--- config.mk ---
export PLATFORM = ihp-sg13g2
export DESIGN_NAME = dmem_access_ctrl
export DESIGN_NICKNAME = d
export VERILOG_FILES = /design/src/rtl/dmem_access_ctrl.sv
export SDC_FILE = /design/constraint.sdc
export NUM_CORES = 1
export LEC_CHECK = 0
export BUFFER_PORTS_ARGS = -buffer_cell sg13g2_buf_4
export CAP_MARGIN = 5
export CORE_MARGIN = 17
export CORE_UTILIZATION = 55
export CTS_BUF_LIST = sg13g2_buf_4
export CTS_CLUSTER_SIZE = 6
export DETAILED_ROUTE_END_ITERATION = 6
export HOLD_SLACK_MARGIN = 0.12
export PLACE_DENSITY = 0.95
export SLEW_MARGIN = 20
export SYNTH_ARGS = -nofsm -noshare
export SYNTH_HDL_FRONTEND = slang
export SYNTH_SLANG_ARGS = --single-unit
--- constraint.sdc ---
create_clock -name clk -period 1.8 [get_ports clk]
set_clock_uncertainty 0.05 [all_clocks]
set_input_delay 0.36 -clock clk [delete_from_list [all_inputs] [get_ports clk]]
set_output_delay 0.36 -clock clk [all_outputs]
set_load 0.005 [all_outputs]
--- src/rtl/dmem_access_ctrl.sv ---
// MEM-stage data memory access sequencer: req/ack handshake with timeout,
// pipeline stall/flush generation and a saturating stall-cycle counter.
module dmem_access_ctrl #(
   parameter int unsigned TIMEOUT  = 16,
   parameter logic [31:0] ERR_DATA = 32'hDEAD_BEEF,
   parameter int unsigned CW       = 16
) (
   input  logic          clk,
   input  logic          rst,
   input  logic          MemWriteM,
   input  logic [1:0]    ResultSrcM,
   input  logic [31:0]   ALUResultM,
   input  logic [31:0]   WriteDataM,
   output logic          mem_req,
   output logic          mem_we,
   output logic [31:0]   mem_addr,
   output logic [31:0]   mem_wdata,
   input  logic          mem_ack,
   input  logic [31:0]   mem_rdata,
   output logic [31:0]   ReadDataM,
   output logic          StallM,
   output logic          FlushW,
   output logic          misalign,
   output logic          timeout,
   output logic [CW-1:0] StallCount
);

   localparam int unsigned WW = (TIMEOUT > 1) ? $clog2(TIMEOUT) : 1;

   typedef enum logic [1:0] {IDLE, BUSY, DONE} state_t;

   state_t        state_q, state_d;
   logic          req_q, req_d;
   logic          we_q, we_d;
   logic [31:0]   addr_q, addr_d;
   logic [31:0]   wdata_q, wdata_d;
   logic [31:0]   rdata_q, rdata_d;
   logic [WW-1:0] wait_q, wait_d;
   logic          mis_q, mis_d;
   logic          to_q, to_d;
   logic [CW-1:0] cnt_q, cnt_d;

   logic access, aligned, start, expire;

   assign access  = MemWriteM | (ResultSrcM == 2'b01);
   assign aligned = (ALUResultM[1:0] == 2'b00);
   assign start   = (state_q == IDLE) && access && aligned;
   // An ack in the final wait cycle takes priority over abandoning the access.
   assign expire  = (state_q == BUSY) && !mem_ack && (wait_q == WW'(TIMEOUT - 1));

   always_ff @(posedge clk) begin
      if (!rst) state_q <= IDLE;
      else      state_q <= state_d;
   end

   always_comb begin
      state_d = state_q;
      case (state_q)
         IDLE:    if (start) state_d = BUSY;
         BUSY:    if (mem_ack || expire) state_d = DONE;
         DONE:    state_d = IDLE;
         default: state_d = IDLE;
      endcase
   end

   always_comb begin
      StallM = start || (state_q == BUSY);
      FlushW = StallM;
   end

   always_comb begin
      req_d   = req_q;
      we_d    = we_q;
      addr_d  = addr_q;
      wdata_d = wdata_q;
      rdata_d = rdata_q;
      wait_d  = wait_q;
      mis_d   = (state_q == IDLE) && access && !aligned;
      to_d    = 1'b0;
      cnt_d   = cnt_q;
      if (start) begin
         req_d   = 1'b1;
         we_d    = MemWriteM;
         addr_d  = ALUResultM;
         wdata_d = WriteDataM;
         wait_d  = '0;
      end
      if (state_q == BUSY) begin
         if (mem_ack) begin
            req_d = 1'b0;
            if (!we_q) rdata_d = mem_rdata;
         end else if (expire) begin
            req_d = 1'b0;
            to_d  = 1'b1;
            if (!we_q) rdata_d = ERR_DATA;
         end else begin
            wait_d = wait_q + 1'b1;
         end
      end
      if (StallM && (cnt_q != {CW{1'b1}})) cnt_d = cnt_q + 1'b1;
   end

   always_ff @(posedge clk) begin
      if (!rst) begin
         req_q   <= 1'b0;
         we_q    <= 1'b0;
         addr_q  <= '0;
         wdata_q <= '0;
         rdata_q <= '0;
         wait_q  <= '0;
         mis_q   <= 1'b0;
         to_q    <= 1'b0;
         cnt_q   <= '0;
      end else begin
         req_q   <= req_d;
         we_q    <= we_d;
         addr_q  <= addr_d;
         wdata_q <= wdata_d;
         rdata_q <= rdata_d;
         wait_q  <= wait_d;
         mis_q   <= mis_d;
         to_q    <= to_d;
         cnt_q   <= cnt_d;
      end
   end

   assign mem_req    = req_q;
   assign mem_we     = we_q;
   assign mem_addr   = addr_q;
   assign mem_wdata  = wdata_q;
   assign ReadDataM  = rdata_q;
   assign misalign   = mis_q;
   assign timeout    = to_q;
   assign StallCount = cnt_q;

endmodule
Yosys cells after proc, flatten, opt, wreduce, memory -nomap -nowiden

Cells that the tools add are included.

Bits in registers: 122
Input port bits: 102
Output and inout port bits: 118

Add/sub/neg operators: 2
Eq/ne operators: 6
Mux-type cells: 16
Bitwise gates (word level): 4
Reductions and logical operators: 16

Operators with widths:

| operator                | count |
|---|---|
| $mux W32                | 4 |
| $add A16 B1 Y16 const B | 1 |
| $mux W4                 | 4 |
| $ne A16 B16 Y1 const B  | 1 |
| $logic_and A1 B1 Y1     | 6 |
| $mux W1                 | 5 |
| $add A4 B1 Y4 const B   | 1 |
| $eq A2 B1 Y1 const B    | 2 |
| $eq A4 B4 Y1 const B    | 1 |
| $logic_not A2 Y1        | 2 |
| $mux W2                 | 2 |
| $ne A2 B2 Y1 const B    | 2 |
| $pmux W2 S2             | 1 |
| $not A1 Y1              | 3 |
| $reduce_and A3 Y1       | 1 |
| $reduce_or A3 Y1        | 1 |
| $logic_not A1 Y1        | 2 |
| $logic_or A1 B1 Y1      | 2 |
| $reduce_and A2 Y1       | 1 |
| $reduce_bool A2 Y1      | 1 |
| $or A1 B1 Y1            | 1 |

Longest topological paths before layout

Word-level depth: 8
Depth in mapped cells: 7

Worst setup path before layout

OpenSTA, ideal clock, no wires.

Kind: input to output
Start: input ResultSrcM[0]
End: output StallM
Arrival: 977 ps
Required time: 1,390 ps
Path slack: 413 ps
Stages: 6
Buffers on the path: 3
Cell sequence: nor2b_1 o21ai_1 buf_4 buf_1 nand2_1 buf_1

Longest elaborated chain between the ends: 5

Ends and longest elaborated chain:

| element                          | line | source |
|---|---|---|
| start, declared                  | 11   | `input logic [1:0] ResultSrcM,` |
| $eq A2 B1 Y1                     | 45   | `assign access = MemWriteM \| (ResultSrcM == 2'b01);` |
| $or A1 B1 Y1                     | 45   |  |
| $logic_and A1 B1 Y1 (2 in a row) | 47   | `assign start = (state_q == IDLE) && access && aligned;` |
| $logic_or A1 B1 Y1               | 67   | `StallM = start \|\| (state_q == BUSY);` |
| end, declared                    | 21   | `output logic StallM,` |

Every way passes these cells.

Worst setup path after layout

Start: register state_q[1]
End: output FlushW

Longest elaborated chain between the ends: 4
Elaborated cells between the ends (all ways): 5
Those cells by class: eq/ne: 1; reduce/logical: 4

Ends and longest elaborated chain:

| element                          | line | source |
|---|---|---|
| start, declared                  | 32   | `state_t state_q, state_d;` |
| start signal, assigned           | 53   | `else state_q <= state_d;` |
| $logic_not A2 Y1                 | 47   |  |
| $logic_and A1 B1 Y1 (2 in a row) | 47   |  |
| $logic_or A1 B1 Y1 (*)           | 67   |  |
| end, declared                    | 22   | `output logic FlushW,` |

Mark *: on every way between the ends. The rest lies on a longest branch, timed or not.

==> summary.md <==
| Metric | Value |
|---|---|
| Outcome | finished, violations left |
| Failing checks | fanout limit |
| Largest net degree at the start of global routing | 17 |
| CP Cell Sequence | nor4_2, o21ai_1, buf_2, nand2_1, buf_4 |
| Comb power frac | under 10% |
| Hpwl dp | 19800 um |
| Sequential Power Share | about 63% |
| Max FO, Critical Path | 4 |
| Clock power frac | 29.0% |
| Die ar. | 28300 um^2 |
| Tap Cells | 0 |
| Detail Route Antenna Nets | 0 |
| Worst Hold Class | primary input to flip-flop |
| Layout area overhead | 51.0% |
| Synth Flop Type | dfrbpq_1 |
| Metal2 wire length | 14400 um |
| XOR/XNOR share of the synthesized area | 0.293% |
| Reg2Reg Capture Point | StallCount[3] |
| Initial core utilization | slightly below 60% |
| Leak | 0.281 uW |
| Slew Limit Headroom | 86.1% |
| Sequential area share after synthesis | 60.4% |
| Drt pass-1 iters | 4 |
| Final wirelength | 25000 um |
| Hold Crit Start | mem_rdata[28] |
| Metal3 wire len | 9910 um |
| Via count | 4766 |
| Syn Area/Cell | 20.1 um^2 |
| Switch share | between 15 and 20% |
| DRC | 0 |
| Routability cong. | 0.554 |
| Crit path max-delay family | buffers and inverters |
| Pint | 5080 uW |
| Sw Pwr | a little under 1000 uW |
| CTS H-tree lvls | 5 |
| Setup TNS | 0 ps |
| CTS clk-pin slew, worst paths | 40 ps |
| Clk buf depth | 3 |
| Compound-gate portion of the synthesized area | 8.10% |
| Clk root buf | buf_4 |
| CTS tree | built |
| Post-synthesis mux area share | roughly an eighth |
| Final #Nets | 1007 |
| Post-Synthesis Cells | between 400 and 500 |
| Hold buffer count at CTS | 3 |
| WP data required | about 1400 ps |
| Placeable Area | 17100 um^2 |
| Syn. warnings | 1 |
| Sink Count | approximately 120 |
| Worst hold stages | 3 |
| Largest family of logic cells by synthesized area | simple AND/OR/NAND/NOR gates |
| Max VDD drop | between 3000 and 4000 uV |
| Worst R2R Start | StallCount[6] |
| Pwr dens | 406 nW/um^2 |
| Arrival time worst endpoint | 1210 ps |
| Cts repair resizes | 0 |
| Crit end category | output port |
| Max cap viols | 0 |
| Pins over their slew limit | 0 |
| Setup violators final | 0 |
| FP Rows | 34 |
| Metal4 wire len | 724 um |
| R2r setup slk | 390 ps |
| Antenna diode count | 0 |
| Min Tclk post-route | 1620 ps |
| Yosys cell types | 27 |
| RSZ-0062 raised after global routing | false |
| DR vias/cell | between 5 and 6 |
| Layout Utilization | 87.1% |
| Via count of the first global-routing pass | 4903 |
| Slowest cell on crit path | dfrbpq_1 |
| First-pass GRT wire length | 37100 um |
| Reg2reg path depth | 5 |
| Die X | 168 um |
| Gr ovfl total | 0 |
| Post-CTS Setup Inserts | 0 |
| Syn Std Cell Area | 9890 um^2 |
| #FFs+latches synth | ~120 |
| Critical path class | flip-flop to output port |
| Worst hold endpoint | ReadDataM[28] |
| Worst-Margin Slew | 349 ps |
| Fmax | 617 MHz |
| Avg WL per Cell | ~27 um |
| CP bufs+invs | 2 |
| GRT Overall Usage | 11.8% |
| Period utilization | 90.1% |
| Die Span Y | 168 um |
| Max-fanout violation count | 1 |
| Initial antenna violation count | 0 |
| Final hold vios | 0 |
| Fill cells | 550 |
| Commonest non-fill, non-tap cell in the layout | buf_4 |
| Share of layout cells above drive strength 1 | between 30% and 40% |
| Port Buffers | 219 |
| CTS buffer count | 49 |
| Initial drt markers | 347 |
| Simple-Gate Fraction of Synth Area | between 10% and 20% |
| WHS | 138 ps |
| CP startpoint kind | flip-flop |
| Most frequent cells in the layout | 269 x buf_4, 122 x dfrbpq_1, 122 x tiehi |
| Clock Latency Late Sink | 370 ps |
| CP peak stage delay | 210 ps |
| I/O pin count | 220 |
## cell type report
cell class	count	area [um^2]	share of cell area, %
inverter	32	174	1.17
multi-input combinational	304	3470	23.2
clock buffer	49	711	4.76
sequential	122	5980	40.0
tie	122	885	5.93
timing repair buffer	274	3700	24.7
clock inverter	6	32.7	0.219
## how the worst max path moves through the flow
stage | startpoint | endpoint | slack [ps] | depth (start not counted)
floorplan | ResultSrcM[0] | StallM | 410 | 6
detailed placement | ResultSrcM[0] | mem_addr[4] | 150 | 8
finish | state_q[1] | FlushW | 180 | 5
global placement | ResultSrcM[0] | mem_wdata[27] | 230 | 8
CTS | state_q[1] | FlushW | 170 | 5
global route | state_q[1] | FlushW | 90 | 5
## kinds of logic after synthesis
kind of cell           after synthesis
buffers and inverters               66
XOR/XNOR                             2
other                                1
multiplexers                        70
AND/OR/NAND/NOR                    148
flip-flops                         122
AO/OA/AOI/OAI                       84
## Yosys cell counts, types with 3 or more instances
| library cell | instances | area share [%] |
|---|---|---|
| and3_1 | 6 | 0.77 |
| buf_2 | 4 | 0.37 |
| dfrbpq_1 | 122 | 60 |
| mux2_1 | 70 | 13 |
| and4_1 | 4 | 0.59 |
| nand2_1 | 11 | 0.81 |
| buf_1 | 28 | 2.1 |
| and2_1 | 75 | 6.9 |
| inv_1 | 32 | 1.8 |
| a21o_1 | 5 | 0.64 |
| nor2_1 | 27 | 2.0 |
| a22oi_1 | 9 | 0.99 |
| nand3b_1 | 3 | 0.39 |
| a21oi_1 | 36 | 3.3 |
| nand3_1 | 11 | 1.0 |
| o21ai_1 | 33 | 3.0 |
## state kept, by name, indices dropped and copies added (netlist names), 2 cells and up
name,flops
mem_addr,32
wait_q,4
state_q,2
mem_wdata,32
ReadDataM,32
StallCount,16
## power by group through the flow
| stage | combinational, uW | clock (uW) | sequential, uW |
|---|---|---|---|
| 6_report | 502 | 1760 | 3810 |
| 5_1_grt | 542 | 1910 | 3810 |
| 4_1_cts | 485 | 1760 | 3810 |
| 3_5_place_dp | 475 | 0 | 3850 |
| 3_3_place_gp | 458 | 0 | 3840 |
| 2_1_floorplan | 197 | 0 | 3840 |
## layer usage
metal	up-vias	share of wire (%)	track usage [%]
Metal1	2469	-	-
Metal2	2196	57	32.9
Metal3	101	40	16.3
Metal4	0	2.9	0
Metal5	-	0	0
## worst min-delay path, delay by kind of cell
kind,cells,cell delay (ps)
buffers and inverters,1,60
AO/OA/AOI/OAI,2,110
## per-stage QoR
stage,std cells,area (um^2),setup slack (ps),total power [uW]
floorplan,614,10800,413,4040
global placement,844,14000,235,4300
detailed placement,844,14000,154,4320
CTS,902,14800,172,6060
global route,909,14900,85.5,6270
finish,909,14900,179,6070
No activity file was read; power rests on OpenSTA's default activity.
